File: src/rtl/kpn_arith_node.sv
// ---------------------------------------------------------------------------
// kpn_arith_node
// Two-input arithmetic node for the KPN pipeline between the keypad/entry
// processes and the LCD display process. Each input channel has its own
// FIFO. When both FIFOs hold a token, the node pops one token from each and
// computes op1+op2 or op1-op2. It then offers the result on a valid/ready
// output channel.
//
// Parameters
//   WIDTH      operand/result width
//   FIFO_DEPTH entries per input FIFO (power of two, >= 2)
//   SATURATE   1 = clamp add overflow to all-ones and sub underflow to zero,
//              0 = wrap modulo 2^WIDTH
//
// Ports
//   clk, reset           single clock, synchronous active-high reset
//   in1_data/valid/ready channel 1 (first operand) push interface
//   in2_data/valid/ready channel 2 (second operand) push interface
//   mode                 0 = add, 1 = subtract, sampled when operands pop
//   out_data/valid/ready result channel
//   out_carry            carry (add) or borrow (sub) of the held result
//   show_result          one-cycle LCD refresh strobe, high while computing
//   result_count         completed output handshakes, wraps at 2^16
// ---------------------------------------------------------------------------
module kpn_arith_node #(
    parameter int WIDTH      = 16,
    parameter int FIFO_DEPTH = 4,
    parameter bit SATURATE   = 1'b0
) (
    input  logic             clk,
    input  logic             reset,
    input  logic [WIDTH-1:0] in1_data,
    input  logic             in1_valid,
    output logic             in1_ready,
    input  logic [WIDTH-1:0] in2_data,
    input  logic             in2_valid,
    output logic             in2_ready,
    input  logic             mode,
    output logic [WIDTH-1:0] out_data,
    output logic             out_valid,
    input  logic             out_ready,
    output logic             out_carry,
    output logic             show_result,
    output logic [15:0]      result_count
);

    localparam int PTR_W = $clog2(FIFO_DEPTH);
    localparam int CNT_W = $clog2(FIFO_DEPTH + 1);
    localparam logic [CNT_W-1:0] FULL_CNT = CNT_W'(FIFO_DEPTH);

    typedef enum logic [1:0] {
        ST_WAIT,
        ST_COMPUTE,
        ST_HOLD
    } state_t;

    state_t r_state;
    state_t w_nextState;

    logic [WIDTH-1:0] r_mem   [2][FIFO_DEPTH];
    logic [PTR_W-1:0] r_wrPtr [2];
    logic [PTR_W-1:0] r_rdPtr [2];
    logic [CNT_W-1:0] r_count [2];

    logic [WIDTH-1:0] w_inData  [2];
    logic             w_inValid [2];
    logic             w_push    [2];
    logic             w_full    [2];
    logic             w_empty   [2];
    logic             w_pop;
    logic             w_bothReady;

    logic [WIDTH-1:0] r_op1;
    logic [WIDTH-1:0] r_op2;
    logic             r_mode;
    logic [WIDTH-1:0] r_outData;
    logic             r_outCarry;
    logic             r_outValid;
    logic [15:0]      r_resultCount;

    logic [WIDTH:0]   w_sum;
    logic [WIDTH:0]   w_diff;
    logic             w_rawCarry;
    logic [WIDTH-1:0] w_result;

    // Channel arrays let both FIFOs share one description.
    always_comb begin
        w_inData[0]  = in1_data;
        w_inData[1]  = in2_data;
        w_inValid[0] = in1_valid;
        w_inValid[1] = in2_valid;
        for (int ch = 0; ch < 2; ch++) begin
            w_full[ch]  = (r_count[ch] == FULL_CNT);
            w_empty[ch] = (r_count[ch] == '0);
            w_push[ch]  = w_inValid[ch] && !w_full[ch];
        end
        w_bothReady = !w_empty[0] && !w_empty[1];
    end

    assign in1_ready = !w_full[0];
    assign in2_ready = !w_full[1];

    // Token storage. It has no reset because the pointers and counts
    // define which entries are live.
    always_ff @(posedge clk) begin
        for (int ch = 0; ch < 2; ch++) begin
            if (!reset && w_push[ch]) begin
                r_mem[ch][r_wrPtr[ch]] <= w_inData[ch];
            end
        end
    end

    // FIFO bookkeeping. The pointers wrap naturally because the depth is a
    // power of two. A push and a pop on the same edge leave the count unchanged.
    always_ff @(posedge clk) begin
        if (reset) begin
            for (int ch = 0; ch < 2; ch++) begin
                r_wrPtr[ch] <= '0;
                r_rdPtr[ch] <= '0;
                r_count[ch] <= '0;
            end
        end else begin
            for (int ch = 0; ch < 2; ch++) begin
                if (w_push[ch]) begin
                    r_wrPtr[ch] <= r_wrPtr[ch] + 1'b1;
                end
                if (w_pop) begin
                    r_rdPtr[ch] <= r_rdPtr[ch] + 1'b1;
                end
                if (w_push[ch] && !w_pop) begin
                    r_count[ch] <= r_count[ch] + 1'b1;
                end else if (!w_push[ch] && w_pop) begin
                    r_count[ch] <= r_count[ch] - 1'b1;
                end
            end
        end
    end

    always_ff @(posedge clk) begin
        if (reset) begin
            r_state <= ST_WAIT;
        end else begin
            r_state <= w_nextState;
        end
    end

    // The node pops in WAIT. It can also pop in HOLD on the handshake edge,
    // so back-to-back results are produced every two cycles.
    always_comb begin
        w_nextState = r_state;
        w_pop       = 1'b0;
        case (r_state)
            ST_WAIT: begin
                if (w_bothReady) begin
                    w_pop       = 1'b1;
                    w_nextState = ST_COMPUTE;
                end
            end
            ST_COMPUTE: begin
                w_nextState = ST_HOLD;
            end
            ST_HOLD: begin
                if (out_ready) begin
                    if (w_bothReady) begin
                        w_pop       = 1'b1;
                        w_nextState = ST_COMPUTE;
                    end else begin
                        w_nextState = ST_WAIT;
                    end
                end
            end
            default: begin
                w_nextState = ST_WAIT;
            end
        endcase
    end

    // The extra MSB of the WIDTH+1-bit add or subtract is the carry or the
    // borrow. The saturation clamp changes only the data; out_carry keeps the
    // raw flag.
    always_comb begin
        w_sum      = {1'b0, r_op1} + {1'b0, r_op2};
        w_diff     = {1'b0, r_op1} - {1'b0, r_op2};
        w_rawCarry = r_mode ? w_diff[WIDTH] : w_sum[WIDTH];
        w_result   = r_mode ? w_diff[WIDTH-1:0] : w_sum[WIDTH-1:0];
        if (SATURATE && w_rawCarry) begin
            w_result = r_mode ? '0 : '1;
        end
    end

    // Operand latch, result register and handshake counter.
    always_ff @(posedge clk) begin
        if (reset) begin
            r_op1         <= '0;
            r_op2         <= '0;
            r_mode        <= 1'b0;
            r_outData     <= '0;
            r_outCarry    <= 1'b0;
            r_outValid    <= 1'b0;
            r_resultCount <= '0;
        end else begin
            if (w_pop) begin
                r_op1  <= r_mem[0][r_rdPtr[0]];
                r_op2  <= r_mem[1][r_rdPtr[1]];
                r_mode <= mode;
            end
            if (r_state == ST_COMPUTE) begin
                r_outData  <= w_result;
                r_outCarry <= w_rawCarry;
                r_outValid <= 1'b1;
            end else if (r_state == ST_HOLD && out_ready) begin
                r_outValid    <= 1'b0;
                r_resultCount <= r_resultCount + 16'd1;
            end
        end
    end

    assign out_data     = r_outData;
    assign out_carry    = r_outCarry;
    assign out_valid    = r_outValid;
    assign result_count = r_resultCount;
    assign show_result  = (r_state == ST_COMPUTE);

endmodule
File: config.mk
export PLATFORM = ihp-sg13g2
export DESIGN_NAME = kpn_arith_node
export DESIGN_NICKNAME = d
export VERILOG_FILES = /design/src/rtl/kpn_arith_node.sv
export SDC_FILE = /design/constraint.sdc
export NUM_CORES = 1
export LEC_CHECK = 0
export BUFFER_PORTS_ARGS = -buffer_cell sg13g2_buf_1
export CORE_UTILIZATION = 60
export DETAILED_ROUTE_END_ITERATION = 7
export PLACE_DENSITY = 0.92
export SETUP_SLACK_MARGIN = 0.15
export SYNTH_ARGS = -nofsm -noshare
export SYNTH_HDL_FRONTEND = slang
export SYNTH_SLANG_ARGS = --single-unit
File: constraint.sdc
create_clock -name clk -period 2.3 [get_ports clk]
set_input_delay 0.46 -clock clk [delete_from_list [all_inputs] [get_ports clk]]
set_output_delay 0.46 -clock clk [all_outputs]
set_load 0.05 [all_outputs]
==> impl_metrics.json, run 1 <==
{
  "syn_to_final_growth_pct": 16.9,
  "htreeDepth": 2,
  "crit_path_max_fanout": 7,
  "die-height_um": 216,
  "worstHoldPathCells": 2,
  "nWellTaps": 0,
  "num-fill-cells": 1271,
  "grt_antenna_before_repair": 0,
  "critPathKind": "flip-flop to flip-flop",
  "crit_arrival_ns": 2.10,
  "n_antenna_cell": 0,
  "wirelength_um": 36700,
  "clk-insertion-delay-late_ns": 0.30,
  "stdcell_area_sq_um": 23000,
  "timing.rr.start": "r_op1[4]",
  "drt-metal2-wl_um": 19800,
  "final-setup-viol-count": 0,
  "p_leak_uw": 0.736,
  "synth_cells": 1003,
  "numCtsBuffers": 32,
  "grt_pass1_wl_um": 57200,
  "start_util_pct": 61.3,
  "drv_fanout": 0,
  "rows": 47,
  "hold_viol": 0,
  "drc": 0,
  "drt_iter0_drc": 538,
  "pin_count": 75,
  "drive_above_1_share_pct": 3.69,
  "clockBufferDepth": 3,
  "max_freq_ghz": 0.520,
  "r2r_slack_ns": 0.38,
  "cts_setup_buffers": 0,
  "ys_types": 37,
  "start_kind": "flip-flop",
  "placed_cells": 1267,
  "dp.final_hpwl_um": 26000,
  "fin_crit_sh_pct": 83.6,
  "clock_sinks": 211,
  "port_buffers": 74,
  "power.density_nw_per_um2": 553,
  "cts_tree": "done",
  "place_area_sq_um": 21500,
  "cts-root-buf": "buf_8",
  "outcome": "completed",
  "clock_skew_ns": 0.00755,
  "cp.required_ns": 2.47,
  "maxSlewHeadroom_pct": 76.1,
  "min-delay-start": "out_data[11]",
  "multi_input_area_sq_um": 8440,
  "grt.overflow.total": 0,
  "hold_end": "out_data[11]",
  "die_x_um": 216,
  "post_cts_resized": 0,
  "path_clk_slew_ns": 0.03,
  "grt_max_degree": 9,
  "cts-hold-fix-buffers": 0,
  "grt_pass1_vias": 8239,
  "grt_use_total_pct": 10.5,
  "synth_seq_area_share_pct": 52.6,
  "vias": 8161,
  "die_area_sq_um": 46600,
  "hold_path_class": "flip-flop to flip-flop",
  "vias_per_cell": 6.27,
  "core_area_sq_um": 32100,
  "wl_metal4_um": 2060,
  "timing.hold.ws_ns": 0.301,
  "yosys_warnings": 1,
  "regArea_sq_um": 10300,
  "r2r-end": "out_carry",
  "ys_ff_latch": 211,
  "max_slew.worst_pin.slew_ns": 0.600,
  "cp-end-kind": "flip-flop",
  "reg2reg_depth": 11,
  "antenna_left": 0,
  "syn-cell-area_sq_um": 19600,
  "wl_metal3_um": 14800,
  "nNetsFinal": 1339,
  "avgRoutedWirePerCell_um": 28.2,
  "rsz0062_at_grt": "false",
  "fin_crit_ns": 1.92,
  "final_cells": 1301,
  "drt-pass1-iter-count": 5,
  "fin_tns_setup_ns": 0,
  "syn_avg_cell_area_sq_um": 19.6,
  "irDropWorstVdd_mv": 10.4,
  "gp_congestion": 0.480,
  "max_cap_violations": 0,
  "maxSlewViolCount": 0
}
-- per-layer routing --
layer | global-route usage [%] | part of all wire [%] | up-vias
Metal5 | 0 | 0.0054 | -
Metal3 | 15.0 | 40 | 321
Metal1 | - | - | 4055
Metal2 | 27.7 | 54 | 3783
Metal4 | 0.646 | 5.6 | 2
-- cells by family after synthesis --
family / after synthesis / share of synthesized area [%]
simple gates: 332 / 14.3
flops: 211 / 52.6
mux: 161 / 18.1
compound gates: 129 / 6.52
buf+inv: 115 / 4.37
xor+xnor: 54 / 3.99
other cells: 1 / 0.0369
-- worst max-delay path: stages, from the launching register on --
cell	delay, ns
dfrbpq_1	0.19
buf_1	0.14
o21ai_1	0.12
nand4_1	0.13
and4_1	0.13
a22oi_1	0.25
a21oi_1	0.18
o21ai_1	0.18
a21oi_1	0.10
a21o_1	0.14
a221oi_1	0.14
a21oi_1	0.09
-- cell type report --
class | instances | share of cell area, %
Multi-Input combinational cell | 676 | 36.8
Inverter | 26 | 0.624
Timing Repair Buffer | 143 | 4.69
Sequential cell | 211 | 45.0
Clock buffer | 34 | 6.24
Tie cell | 211 | 6.67
-- sequential cells by signal, summed over array words and instances, names as in the netlist --
signal and flops:
out_carry 1, out_valid 1, r_mem 128, r_wrPtr 4, r_op1 16, result_count 16, r_op2 16, r_rdPtr 4
r_state 2, out_data 16, r_count 6, r_mode 1
-- metrics by stage --
step | total power, uW | util, % | worst slack [ns]
5_1_grt | 13200 | 71.6 | 0.233
2_1_floorplan | 8950 | - | 0.339
3_5_place_dp | 9580 | 67.1 | 0.195
4_1_cts | 12700 | 71.6 | 0.454
3_3_place_gp | 9420 | 67.1 | 0.294
6_report | 12700 | 71.6 | 0.377
-- cell usage after synthesis, drive strengths merged --
| cell type | instances | area [sq um] |
|---|---|---|
| dfrbpq | 211 | 10300 |
| mux2 | 129 | 2340 |
| nand2 | 111 | 806 |
| buf | 89 | 715 |
| nor2 | 78 | 573 |
| a21oi | 64 | 581 |
| o21ai | 36 | 327 |
| mux4 | 32 | 1220 |
| xnor2 | 30 | 435 |
| nor3 | 29 | 285 |
| inv | 26 | 143 |
| xor2 | 24 | 348 |
| nand3 | 23 | 209 |
| nor2b | 18 | 167 |
| nand2b | 15 | 142 |
| a221oi | 13 | 189 |
| and2 | 12 | 111 |
| or2 | 11 | 99.8 |
| a22oi | 10 | 108 |
| nand4 | 9 | 98.0 |
| nor4 | 7 | 76.2 |
| a21o | 6 | 76.2 |
| and3 | 5 | 63.5 |
| and4 | 4 | 58.1 |
| nand3b | 4 | 50.8 |
| or3 | 4 | 50.8 |
| or4 | 2 | 29.0 |
| tiehi | 1 | 7.26 |
-- worst max-delay path by stage --
stage          slack [ns]          endpoint  startpoint
2_1_floorplan        0.34  result_count[15]   out_ready
3_3_place_gp         0.29  result_count[15]   out_ready
3_5_place_dp         0.20  result_count[15]   out_ready
4_1_cts              0.45         out_carry    r_op1[4]
5_1_grt              0.23       out_data[9]    r_op1[2]
6_report             0.38         out_carry    r_op1[4]
-- report_power, final --
group	total [uW]	switching, uW	internal [uW]
sequential	6830	532	6300
combinational	2830	1460	1370
clock	3030	1050	1980
-- cells in the final DEF (no fill, tap or decap), types with 5 or more instances in the layout --
cell and count:
nor3_1 26, buf_16 29, a22oi_1 10, or2_1 11, nor4_1 7, nand2b_1 14, and3_1 5, dfrbpq_1 211
xor2_1 24, a221oi_1 13, buf_1 138, nand2_1 111, a21oi_1 64, tiehi 211, nor2_1 76, nand3_1 23
and2_1 11, inv_1 25, nor2b_1 17, o21ai_1 36, xnor2_1 30, mux4_1 32, buf_8 7, nand4_1 9
mux2_1 129, a21o_1 6
Power figures use the tool's default switching activity.
==> run 2: changes to the inputs <==
--- a/config.mk
+++ b/config.mk
@@ -6,9 +6,9 @@
 export NUM_CORES = 1
 export LEC_CHECK = 0
 export BUFFER_PORTS_ARGS = -buffer_cell sg13g2_buf_1
-export CORE_UTILIZATION = 60
+export CORE_UTILIZATION = 54
 export DETAILED_ROUTE_END_ITERATION = 7
-export PLACE_DENSITY = 0.92
+export PLACE_DENSITY = 0.88
 export SETUP_SLACK_MARGIN = 0.15
 export SYNTH_ARGS = -nofsm -noshare
 export SYNTH_HDL_FRONTEND = slang
==> constraint.sdc (replaced) <==
create_clock -name clk -period 1.6 [get_ports clk]
set_input_delay 0.32 -clock clk [delete_from_list [all_inputs] [get_ports clk]]
set_output_delay 0.32 -clock clk [all_outputs]
set_load 0.05 [all_outputs]
==> run 2 against run 1 <==
Compared with the run above:
- the flow now finishes with violations (negative setup slack)
- register-to-register slack worse by 0.51 ns
- utilization is 3.6 points lower
- sequential share of layout area is 2.7 points lower
- routed wire length is 3.0% higher
- combinational power is 74% higher
- critical path type unchanged
- largest power group unchanged
==> impl_metrics.json, run 2 (synthesis gave the netlist of run 1 again) <==
{
  "htreeDepth": 2,
  "syn_to_final_growth_pct": 24.5,
  "min-delay-start": "mode",
  "fin_crit_ns": 1.74,
  "max_slew.worst_pin.slew_ns": 0.303,
  "drive_above_1_share_pct": 9.34,
  "start_kind": "flip-flop",
  "die_x_um": 226,
  "grt.overflow.total": 0,
  "avgRoutedWirePerCell_um": 26.2,
  "max_freq_ghz": 0.575,
  "r2r_slack_ns": -0.14,
  "grt_antenna_before_repair": 0,
  "path_buf_inv": 1,
  "numCtsBuffers": 32,
  "cp_cell_sequence": "nand3b_1, nor3_2, and3_1, nand4_1, nor2_2, and2_2, and3_1, buf_1, nand3_1, xor2_1, nor2_1",
  "pin_count": 75,
  "wirelength_um": 37800,
  "drt-pass1-iter-count": 5,
  "gp_congestion": 0.465,
  "cp_common_cell": "and3_1",
  "cp_top_family": "simple AND/OR/NAND/NOR gates",
  "clockBufferDepth": 3,
  "dp.final_hpwl_um": 26600,
  "die-height_um": 226,
  "critPathLaunch": "r_state[0]",
  "outcome": "finished with violations",
  "nWellTaps": 0,
  "clk-insertion-delay-late_ns": 0.30,
  "rows": 50,
  "core_area_sq_um": 35900,
  "crit_arrival_ns": 1.91,
  "grt_max_degree": 9,
  "power.density_nw_per_um2": 779,
  "die_area_sq_um": 51000,
  "p_leak_uw": 0.901,
  "start_util_pct": 54.7,
  "final_cells": 1445,
  "irDropWorstVdd_mv": 10.2,
  "cp-end-kind": "flip-flop",
  "layout_commonest_cell": "buf_1",
  "drv_fanout": 0,
  "final-setup-viol-count": 13,
  "vias": 8648,
  "critPathKind": "flip-flop to flip-flop",
  "nNetsFinal": 1483,
  "antenna_left": 0,
  "worst_slack_ns": -0.138,
  "mostFrequentLayoutCells": "buf_1 (239), tiehi (211), dfrbpq_1 (201)",
  "place_worst_setup_slack_ns": -0.0868,
  "grt_pass1_wl_um": 58600,
  "clock_skew_ns": 0.00655,
  "fin_crit_sh_pct": 109,
  "cts_tree": "done",
  "drc": 0,
  "cpMaxStageDelayCell": "dfrbpq_1",
  "crit_path_max_incr_delay_ns": 0.18,
  "cp.required_ns": 1.78,
  "timing.rr.start": "r_state[0]",
  "clock_sinks": 211,
  "placed_cells": 1347,
  "rsz0062_at_grt": "true",
  "maxSlewHeadroom_pct": 87.9,
  "largest_reg_flops": 128,
  "drt_iter0_drc": 447,
  "hold_viol": 0,
  "hold_path_class": "input pin to flip-flop",
  "grt_use_total_pct": 9.57,
  "n_antenna_cell": 0,
  "vias_per_cell": 5.98,
  "violations": "negative setup slack",
  "cts-root-buf": "buf_8",
  "path_clk_slew_ns": 0.03,
  "grt_pass1_vias": 8726,
  "port_buffers": 74,
  "crit_path_max_fanout": 3,
  "max_cap_violations": 0,
  "maxSlewViolCount": 0
}
-- run 2: cell types whose count changed in the layout (fill, tap and decap cells not counted), sizes merged --
cell  before  now
buf      177  321
-- run 2: path summary, 6_finish.rpt --
path              depth (start not counted)          endpoint
hold reg to reg                           2       out_data[3]
hold / removal                            3            r_mode
setup / recovery                         11  result_count[14]
setup reg to reg                         11  result_count[14]
-- run 2: routing by layer --
metal	track usage (%)	wire length [um]
Metal5	0	0
Metal4	0.378	1620
Metal3	14.2	15600
Metal2	24.9	20600
-- run 2: per-stage QoR --
stage	util, %	setup TNS [ns]	total power [uW]	hold WS [ns]	instance area (sq um)
5_1_grt	68.1	-2.98	19800	0.218	24500
2_1_floorplan	-	-0.473	13000	0.299	21400
4_1_cts	67.4	-0.0833	18800	0.207	24200
3_3_place_gp	62.3	-0.0203	14000	0.286	22400
3_5_place_dp	62.3	-0.296	14200	0.295	22400
6_report	68.1	-1.17	19100	0.229	24500
-- run 2: where the power goes --
part | total (uW) | switching (uW) | internal [uW]
logic | 4920 | 2400 | 2520
registers | 9780 | 714 | 9060
clock network | 4360 | 1510 | 2850
-- run 2: timing repair --
item | CTS | global route
pin swaps | 36 | 31
hold buffers | 0 | 0
setup endpoints to repair | 22 | 97
setup buffers | 43 | 21
gates resized for setup | 24 | 22
-- run 2: worst reg2reg max path, stage by stage (launching register included) --
cell and delay (ns):
dfrbpq_1 0.18, nand3b_1 0.17, nor3_2 0.15, and3_1 0.16, nand4_1 0.16, nor2_2 0.10, and2_2 0.13, and3_1 0.15
buf_1 0.09, nand3_1 0.14, xor2_1 0.14, nor2_1 0.06
-- run 2: final cells by class --
type,instances,area (sq um)
clock buffers,34,1430
fillers,1520,11500
inverters,26,147
multi-input cells,676,8610
flip-flops and latches,211,10400
tie cells,211,1530
repair buffers,287,2380
==> run 3: changes to the inputs <==
--- a/config.mk
+++ b/config.mk
@@ -6,9 +6,9 @@
 export NUM_CORES = 1
 export LEC_CHECK = 0
 export BUFFER_PORTS_ARGS = -buffer_cell sg13g2_buf_1
-export CORE_UTILIZATION = 54
+export CORE_UTILIZATION = 43
 export DETAILED_ROUTE_END_ITERATION = 7
-export PLACE_DENSITY = 0.88
+export PLACE_DENSITY = 0.74
 export SETUP_SLACK_MARGIN = 0.15
 export SYNTH_ARGS = -nofsm -noshare
 export SYNTH_HDL_FRONTEND = slang
==> constraint.sdc (replaced) <==
create_clock -name clk -period 1.45 [get_ports clk]
set_input_delay 0.29 -clock clk [delete_from_list [all_inputs] [get_ports clk]]
set_output_delay 0.29 -clock clk [all_outputs]
set_load 0.05 [all_outputs]
==> run 3 against run 2 <==
Compared with the run above:
- the run still ends with negative setup slack unresolved
- clock skew shrank 0.00060 ns
- via count shrank 4.7%
- global-route usage shrank 2.1 points
- worst hold slack lost 0.032 ns
- final cell count grew 2.9%
- combinational power grew 21%
- critical path depth grew 6
- register-to-register slack lost 0.17 ns
- sequential share of layout area shrank 1.1 points
- largest cell class unchanged
- highest routed layer is now Metal5
==> impl_metrics.json, run 3 (synthesis gave the netlist of run 1 again) <==
{
  "numCtsBuffers": 32,
  "wl_metal3_um": 15200,
  "syn_to_final_growth_pct": 28.1,
  "drive_above_1_share_pct": 12.2,
  "clk-insertion-delay-late_ns": 0.30,
  "hold_viol": 0,
  "wl_metal4_um": 881,
  "n_antenna_cell": 0,
  "gp_congestion": 0.469,
  "vias": 8239,
  "grt_pass1_wl_um": 56100,
  "drt-pass1-iter-count": 4,
  "nNetsFinal": 1525,
  "irDropWorstVdd_mv": 8.43,
  "p_seq_share_pct": 50.0,
  "hold_path_class": "input pin to flip-flop",
  "nWellTaps": 0,
  "wirelength_um": 35800,
  "cp-end-kind": "flip-flop",
  "power.switching_uw": 5180,
  "clock_skew_ns": 0.00595,
  "max_slew.worst_pin.slew_ns": 0.328,
  "htreeDepth": 2,
  "path_clk_slew_ns": 0.03,
  "die_area_sq_um": 61900,
  "p_clk_share_pct": 22.3,
  "final-setup-viol-count": 20,
  "worst_slack_ns": -0.310,
  "port_buffers": 74,
  "grt_antenna_before_repair": 0,
  "p_int_uw": 16300,
  "combPwrFrac_pct": 27.7,
  "pin_count": 75,
  "fin_crit_ns": 1.76,
  "grt_pass1_vias": 8694,
  "place_area_sq_um": 23000,
  "place_worst_setup_slack_ns": -0.230,
  "antenna_left": 0,
  "maxSlewViolCount": 0,
  "cp.required_ns": 1.62,
  "p_leak_uw": 1.42,
  "max_cap_violations": 0,
  "crit_arrival_ns": 1.93,
  "core_area_sq_um": 45100,
  "cts-root-buf": "buf_8",
  "clockBufferDepth": 3,
  "largest_reg_flops": 128,
  "netSwitchingFraction_pct": 24.1,
  "start_kind": "flip-flop",
  "drc": 0,
  "grt_max_degree": 9,
  "stdcell_area_sq_um": 25200,
  "dp.final_hpwl_um": 26700,
  "drt_iter0_drc": 390,
  "die_x_um": 249,
  "rsz0062_at_grt": "true",
  "outcome": "finished with violations",
  "critPathKind": "flip-flop to flip-flop",
  "clock_sinks": 211,
  "drv_fanout": 0,
  "drt-metal2-wl_um": 19700,
  "max_freq_ghz": 0.568,
  "mostFrequentLayoutCells": "buf_1 (264), tiehi (211), dfrbpq_1 (192)",
  "die-height_um": 249,
  "grt_use_total_pct": 7.51,
  "violations": "negative setup slack",
  "rows": 56,
  "crit_path_max_fanout": 3,
  "maxSlewHeadroom_pct": 86.9,
  "cts_tree": "done",
  "avgRoutedWirePerCell_um": 24.1,
  "power.density_nw_per_um2": 855,
  "grt.overflow.total": 0,
  "fin_crit_sh_pct": 121,
  "start_util_pct": 43.5,
  "layout_commonest_cell": "buf_1",
  "vias_per_cell": 5.54
}
-- run 3: cell count changes in the layout (fill, tap and decap cells not counted), moves of 3 or more --
cell | before | now
nand2_1 | 104 | 98
buf_1 | 239 | 264
dfrbpq_1 | 201 | 192
a21oi_1 | 57 | 51
nand2_2 | 7 | 13
dfrbpq_2 | 10 | 19
buf_16 | 29 | 32
a21oi_2 | 7 | 13
buf_8 | 16 | 25
buf_2 | 28 | 32
-- run 3: power groups by stage --
stage          clock, uW  sequential [uW]  combinational (uW)
2_1_floorplan          0            10500                3820
3_5_place_dp           0            10800                5230
6_report            4800            10700                5950
5_1_grt             5070            10900                6470
3_3_place_gp           0            10700                5110
4_1_cts             4870            10700                5590
-- run 3: routing by layer --
| metal | part of all wire (%) | vias to the layer above | GRT usage [%] |
|---|---|---|---|
| Metal1 | - | 4434 | - |
| Metal2 | 55 | 3646 | 18.7 |
| Metal3 | 43 | 157 | 11.9 |
| Metal4 | 2.5 | 2 | 0.134 |
| Metal5 | 0.034 | - | 0 |
-- run 3: layout make-up --
class | count | area (sq um)
tie cells | 211 | 1530
fillers | 2357 | 20000
inverters | 26 | 156
multi-input cells | 676 | 8710
repair buffers | 329 | 2960
clock buffers | 34 | 1430
flip-flops and latches | 211 | 10400
-- run 3: what timing repair did --
| item | CTS | global route |
|---|---|---|
| gates resized for setup | 25 | 51 |
| pin swaps | 34 | 44 |
| hold buffers | 0 | 0 |
| gates cloned | 0 | 0 |
| endpoints found under the setup margin | 71 | 126 |
| setup buffers | 42 | 15 |
-- run 3: final timing paths --
kind,start,cells past startpoint,slack (ns),end
max reg2reg,r_op2[0],17,-0.31,out_data[5]
min,mode,3,0.20,r_mode
max,r_op2[0],17,-0.31,out_data[5]
min reg2reg,out_data[3],2,0.29,out_data[3]
-- run 3: critical path: stages (launching register included) --
cell and delay (ns):
dfrbpq_2 0.18, nor2b_2 0.12, a21oi_1 0.08, o21ai_1 0.17, buf_1 0.12, buf_1 0.07
buf_1 0.06, buf_1 0.06, buf_1 0.08, buf_1 0.08, buf_1 0.09, nor2_2 0.06
o21ai_1 0.09, nand3_1 0.09, nand2_1 0.06, xnor2_1 0.09, nor2_1 0.04, nor3_1 0.07
-- run 3: through the flow --
stage / hold WS [ns] / util, % / power [uW] / TNS, ns / cells
after floorplan: 0.298 / - / 14300 / -1.27 / 1213
after global placement: 0.283 / 51.0 / 15800 / -1.57 / 1396
after detailed placement: 0.288 / 51.0 / 16000 / -2.53 / 1396
after CTS: 0.176 / 55.1 / 21200 / -2.19 / 1472
after global routing: 0.174 / 55.8 / 22400 / -6.18 / 1487
final: 0.197 / 55.8 / 21500 / -3.48 / 1487
